## config.mk

```make
export PLATFORM = ihp-sg13g2
export DESIGN_NAME = param_sync_fifo
export DESIGN_NICKNAME = d
export VERILOG_FILES = /design/src/rtl/param_sync_fifo.sv
export SDC_FILE = /design/constraint.sdc
export NUM_CORES = 1
export LEC_CHECK = 0
export ABC_AREA = 1
export BUFFER_PORTS_ARGS = -buffer_cell sg13g2_buf_2
export CORE_AREA = 20 20 118 146
export DETAILED_ROUTE_END_ITERATION = 12
export DIE_AREA = 0 0 138 166
export GPL_TIMING_DRIVEN = 0
export PLACE_DENSITY = 0.86
export SKIP_LAST_GASP = 1
export SYNTH_ARGS = -nofsm -noshare
export SYNTH_HDL_FRONTEND = slang
export SYNTH_SLANG_ARGS = --single-unit
export TNS_END_PERCENT = 50
```

## constraint.sdc

```tcl
create_clock -name CLK -period 3.1 [get_ports CLK]
set_input_delay 0.31 -clock CLK [delete_from_list [all_inputs] [get_ports CLK]]
set_output_delay 0.31 -clock CLK [all_outputs]
set_load 0.05 [all_outputs]
```

## src/rtl/param_sync_fifo.sv

```systemverilog
// Single-clock FIFO with fill-level accounting, almost-full/empty thresholds and
// a choice of registered (1-cycle latency) or first-word-fall-through read port.
module param_sync_fifo #(
  parameter int DATA_WIDTH = 8,
  parameter int ADDR_WIDTH = 3,
  parameter int AF_LEVEL   = 6,
  parameter int AE_LEVEL   = 2,
  parameter int FWFT       = 0
) (
  input  logic                  CLK,
  input  logic                  RST,
  input  logic [DATA_WIDTH-1:0] WR_DATA,
  input  logic                  W_INC,
  input  logic                  R_INC,
  output logic [DATA_WIDTH-1:0] RD_DATA,
  output logic                  RD_VALID,
  output logic                  FULL,
  output logic                  EMPTY,
  output logic                  ALMOST_FULL,
  output logic                  ALMOST_EMPTY,
  output logic [ADDR_WIDTH:0]   FILL_LEVEL,
  output logic                  OVERFLOW,
  output logic                  UNDERFLOW
);

  localparam int DEPTH = 1 << ADDR_WIDTH;
  localparam logic [ADDR_WIDTH:0] DEPTH_L = DEPTH[ADDR_WIDTH:0];
  localparam logic [ADDR_WIDTH:0] AF_L    = AF_LEVEL[ADDR_WIDTH:0];
  localparam logic [ADDR_WIDTH:0] AE_L    = AE_LEVEL[ADDR_WIDTH:0];

  if (ADDR_WIDTH < 2 || AE_LEVEL < 0 || AE_LEVEL >= AF_LEVEL || AF_LEVEL > DEPTH ||
      (FWFT != 0 && FWFT != 1)) begin : g_bad_params
    $fatal(1, "param_sync_fifo: illegal parameter set");
  end

  logic [DATA_WIDTH-1:0] mem [DEPTH];
  logic [ADDR_WIDTH:0]   wr_ptr;
  logic [ADDR_WIDTH:0]   rd_ptr;
  logic [ADDR_WIDTH:0]   fill_next;
  logic                  wr_ok;
  logic                  rd_ok;

  // Acceptance uses the registered flags as they stand before the edge.
  assign wr_ok = W_INC & ~FULL;
  assign rd_ok = R_INC & ~EMPTY;

  always_comb begin
    fill_next = FILL_LEVEL;
    case ({wr_ok, rd_ok})
      2'b10:   fill_next = FILL_LEVEL + 1'b1;
      2'b01:   fill_next = FILL_LEVEL - 1'b1;
      default: fill_next = FILL_LEVEL;
    endcase
  end

  // Flags are registered from the next fill level so they never glitch.
  always_ff @(posedge CLK) begin
    if (RST) begin
      wr_ptr       <= '0;
      rd_ptr       <= '0;
      FILL_LEVEL   <= '0;
      FULL         <= 1'b0;
      EMPTY        <= 1'b1;
      ALMOST_FULL  <= 1'b0;
      ALMOST_EMPTY <= 1'b1;
      OVERFLOW     <= 1'b0;
      UNDERFLOW    <= 1'b0;
    end else begin
      if (wr_ok) wr_ptr <= wr_ptr + 1'b1;
      if (rd_ok) rd_ptr <= rd_ptr + 1'b1;
      FILL_LEVEL   <= fill_next;
      FULL         <= (fill_next == DEPTH_L);
      EMPTY        <= (fill_next == '0);
      ALMOST_FULL  <= (fill_next >= AF_L);
      ALMOST_EMPTY <= (fill_next <= AE_L);
      OVERFLOW     <= W_INC & FULL;
      UNDERFLOW    <= R_INC & EMPTY;
    end
  end

  always_ff @(posedge CLK) begin
    if (wr_ok && !RST) mem[wr_ptr[ADDR_WIDTH-1:0]] <= WR_DATA;
  end

  if (FWFT == 0) begin : g_reg_read
    always_ff @(posedge CLK) begin
      if (RST) begin
        RD_DATA  <= '0;
        RD_VALID <= 1'b0;
      end else begin
        RD_VALID <= rd_ok;
        if (rd_ok) RD_DATA <= mem[rd_ptr[ADDR_WIDTH-1:0]];
      end
    end
  end else begin : g_fwft_read
    // Head word is visible whenever the FIFO holds data; zero while empty.
    assign RD_VALID = ~EMPTY;
    assign RD_DATA  = EMPTY ? '0 : mem[rd_ptr[ADDR_WIDTH-1:0]];
  end

endmodule
```

* After elaboration in Yosys (flattened, before gate mapping)
Memory sizes are Yosys's and may differ from the RTL's. A register that Yosys moved wholly into a read port is not among the register bits. Index checks and enable logic that the tools add are counted.
Operators by class: reductions and logical operators 3, mux-type cells 3, $lt $le $gt $ge 2, equality and inequality tests 3, add/subtract/negate cells 4, bitwise logic cells 6
Operators with widths (number):
- 4-bit by 1-bit adder with 4-bit output (second input constant) | 3
- 4-bit one-hot mux with 2 select lines | 1
- 1-bit bitwise AND | 4
- 4-bit == test (second input constant) | 1
- 4-bit by 3-bit >= comparator with 1-bit output (second input constant) | 1
- 4-bit by 2-bit less-or-equal comparator with 1-bit output (second input constant) | 1
- 4-bit logical NOT | 1
- 4-bit by 1-bit subtractor with 4-bit output (second input constant) | 1
- 2-bit by 1-bit == test with 1-bit output (second input constant) | 1
- 2-bit == test (second input constant) | 1
- 1-bit two-way mux | 2
- 1-bit inverter | 2
- 1-bit logical AND | 1
- 1-bit logical NOT | 1
Word-level totals: memory bits (writable) 64, memories kept 1, output and inout port bits 19, bits of input ports 12, word-level logic and storage cells 32, register bits 19
Memory list:
- mem | words 8, bits a word 8, rd ports 1, clocked after memory_dff 1, write ports 1, line 36 | logic [DATA_WIDTH-1:0] mem [DEPTH];

* Logic depth before layout (Yosys ltp)
depth after elaboration 5, depth in mapped cells 12, gate-level depth less buffers 12

* Least setup slack after synthesis
No wires, ideal clock.
kind register to register, start point register EMPTY, end point register ALMOST_FULL, arrival time 1113 ps, setup time 119 ps, setup slack 1869 ps, cell stages (with the launch flop) 9, period minus slack after synthesis 1231 ps, buffers on the path 0, required time 2981 ps, cells stage by stage dfrbpq_1 -> nor2_2 -> nand2_2 -> nand2_1 -> a21oi_2 -> xnor2_1 -> a21oi_2 -> nand2b_1 -> nand2_1
On the way: word-level cells in the longest chain between the ends 5, elaborated cells between the ends (all ways) 6, classes of those cells 1 x order compare; 2 x eq/ne; 1 x mux; 2 x bitwise
RTL lines:
- from (decl) | line 18 | output logic EMPTY,
- from (signal assigned) | line 73 | EMPTY <= (fill_next == '0);
- 1-bit inverter * | line 45 | assign rd_ok = R_INC & ~EMPTY;
- 1-bit bitwise AND * | line 45
- 2-bit by 1-bit == test with 1-bit output / 2-bit == test (equally long branches) | line 49 | case ({wr_ok, rd_ok})
- 4-bit one-hot mux with 2 select lines * | line 49
- 4-bit by 3-bit >= comparator with 1-bit output * | line 74 | ALMOST_FULL <= (fill_next >= AF_L);
- to (signal assigned) | line 74
- to (decl) | line 19 | output logic ALMOST_FULL,
Mark *: on every way between the ends. The rest lies on a longest branch, timed or not. A chain may end at the register's enable or synchronous reset.

==> flow_summary.yaml <==
sta:
  rsz0062_at_grt: "false"
  drv_fanout: 1
  tightest_slew_ns: 0.335
  setup_viol: 0
  setup_tns_ns: 0
  slew_viol_final: 0
  achievable-frequency_mhz: 586
  fin_ws_ns: 1.39
  clock_skew_ns: 0.00679
  fin_crit_sh_pct: 55.0
  period_minus_slack_ns: 1.71
  hold_violations: 0
  max_slew_margin_pct: 86.6
place:
  gp_congestion: 0.530
  dp_hpwl_um: 11300
  placedCellCount: 598
  dpl_worst_slack_ns: 1.43
  port_buffers: 29
floorplan:
  rows: 32
  taps: 0
  core-area_um2: 11800
  io_pins: 31
  dieArea_um2: 22900
  initial_utilization_pct: 63.8
  die_h_um: 166
  die_width_um: 138
pwr:
  irDropWorstVdd_mv: 4.56
  power.total_w: 0.00297
  power.leakage_nw: 224
  p_per_area_nw_per_um2: 330
finish:
  syn_to_final_growth_pct: 19.5
  drive_above_1_share_pct: 11.7
  final_cells: 622
  final_core_util_pct: 76.3
  num-nets-final: 629
  diodes: 0
global_route:
  grt_max_degree: 17
  overflow: 0
  grt_pass1_vias: 3421
  grt_pass1_wl_um: 22700
  antenna_found_initial: 0
  track_usage_pct: 8.95
clock_network:
  clockBufferDepth: 2
  cts_hold_buffers: 0
  cts_root_buf: "buf_4"
  clkTransAtPathRegs_ns: 0.03
  postCtsSetupBuffers: 0
  h-tree-depth: 4
  cts_buffers: 17
  cts_tree: "built"
  cts_resized: 0
  cts_sinks: 89
  clk_latency_ns: 0.34
setup_path:
  crit_path_start_kind: "flop"
  cpMaxStageDelayCell: "nor2_1"
  end_kind: "flop"
  crit_path_frequent_cell: "buf_1"
  path_max_fanout: 8
  arrival_ns: 1.91
  crit_chain: "buf_1, buf_1, nor2_1, buf_2, buf_1, a22oi_1, nand3_1, nand3_1, a21oi_1"
  cp_slowest_stage_delay_ns: 0.31
  r2r_slack_ns: 1.39
  critical_path_class: "reg2reg"
  worst_ep_required_time_ns: 3.31
detailed_routing:
  drc: 0
  wl_per_cell_um: 23.6
  vias_per_cell: 5.82
  drt_wl_total_um: 14700
  drt_iter0_markers: 223
  vias: 3620
  ant_nets: 0
  dr.pass1.iters: 4
logic_synthesis:
  synth_ff_type: "dfrbpq_1"
  synth_area_leaders: "dfrbpq_1 (58%), nand2_1 (9.6%), o21ai_1 (8.1%)"
  seq_area_frac_synth_pct: 58.0
  yosys.area.top_type: "dfrbpq_1"
  yosysTopAreaCellShare_pct: 58.0
  ys_ff_latch: 89
  synth.most_common_cell: "nand2_1"
  synth_cells: 462
  ys_warn_count: 1
  avgSynthCellArea_um2: 16.3
  yosysUniqueCellTypes: 27
  syn_area_um2: 7520
  synthTopCellsByCount: "nand2_1 (99), dfrbpq_1 (89), o21ai_1 (67)"
hold_path:
  hold_class: "in2reg"
outcome:
  violations: "max-fanout violations"
  status: "finished with violations"
job:
  cap_violations: 0
-- worst max-delay path, delay by kind of cell (launching register included) --
kind / cells / cell delay, ns
simple gates: 3 / 0.51
buf+inv: 4 / 0.67
compound gates: 2 / 0.21
flops: 1 / 0.18
-- kinds of logic after synthesis --
logic type / count (synthesis) / share of synthesized area, %
simple gates: 225 / 25.0
flops: 89 / 58.0
buf+inv: 49 / 4.61
compound gates: 94 / 11.6
xor+xnor: 4 / 0.772
other cells: 1 / 0.0965
-- state kept, by name, summed over array words and instances (netlist names) --
| signal | count |
|---|---|
| mem | 64 |
| FULL | 1 |
| ALMOST_EMPTY | 1 |
| wr_ptr | 3 |
| RD_DATA | 8 |
| EMPTY | 1 |
| ALMOST_FULL | 1 |
| rd_ptr | 3 |
| RD_VALID | 1 |
| FILL_LEVEL | 4 |
| UNDERFLOW | 1 |
| OVERFLOW | 1 |
-- stage by stage --
step / hold slack (ns) / instance area [um^2]
final: 0.103 / 8990
after global placement: 0.276 / 8420
after CTS: 0.0925 / 8990
after global routing: 0.0735 / 8990
after detailed placement: 0.279 / 8560
after floorplan: 0.266 / 8160
-- cells in the final DEF (no fill, tap or decap) --
cell type	synthesis	layout
a21oi_1	21	21
a21oi_2	2	2
a22oi_1	4	4
and2_1	1	1
and3_1	2	2
buf_1	13	32
buf_2	8	37
buf_4	2	3
buf_8	0	16
dfrbpq_1	89	89
inv_1	23	30
inv_2	2	2
inv_4	1	1
nand2_1	99	99
nand2_2	4	4
nand2b_1	33	33
nand2b_2	1	1
nand3_1	50	50
nor2_1	20	20
nor2_2	3	3
nor2b_1	2	2
nor2b_2	2	2
nor3_1	6	6
nor3_2	1	1
nor4_2	1	1
o21ai_1	67	67
tiehi	1	89
xnor2_1	4	4
-- area by class of cell --
type,instances,area [um^2]
buffer,23,196
clock buffer,17,392
tie,89,646
clock inverter,7,38.1
sequential,89,4360
fill,517,2800
inverter,26,151
timing repair buffer,48,401
multi-input combinational,323,2810
-- where the power goes --
part           switching, W  total, W  internal, W
sequential        0.0000595   0.00184      0.00178
clock              0.000279  0.000675     0.000396
combinational      0.000294  0.000450     0.000156
total              0.000632   0.00297      0.00233
-- final timing paths --
kind	cells after the start	from	to
setup reg to reg	9	rd_ptr[0]	RD_DATA[2]
hold reg to reg	2	mem[2][2]	mem[2][2]
setup / recovery	9	rd_ptr[0]	RD_DATA[2]
hold / removal	2	RST	RD_DATA[3]
-- layer usage --
| metal | wire (um) | track usage (%) | part of all wire (%) |
|---|---|---|---|
| Metal4 | 1160 | 0.624 | 7.9 |
| Metal5 | 27 | 0 | 0.18 |
| Metal2 | 7930 | 24.8 | 54 |
| Metal3 | 5540 | 12.0 | 38 |
Note: power is estimated with default switching activity, not from simulation.
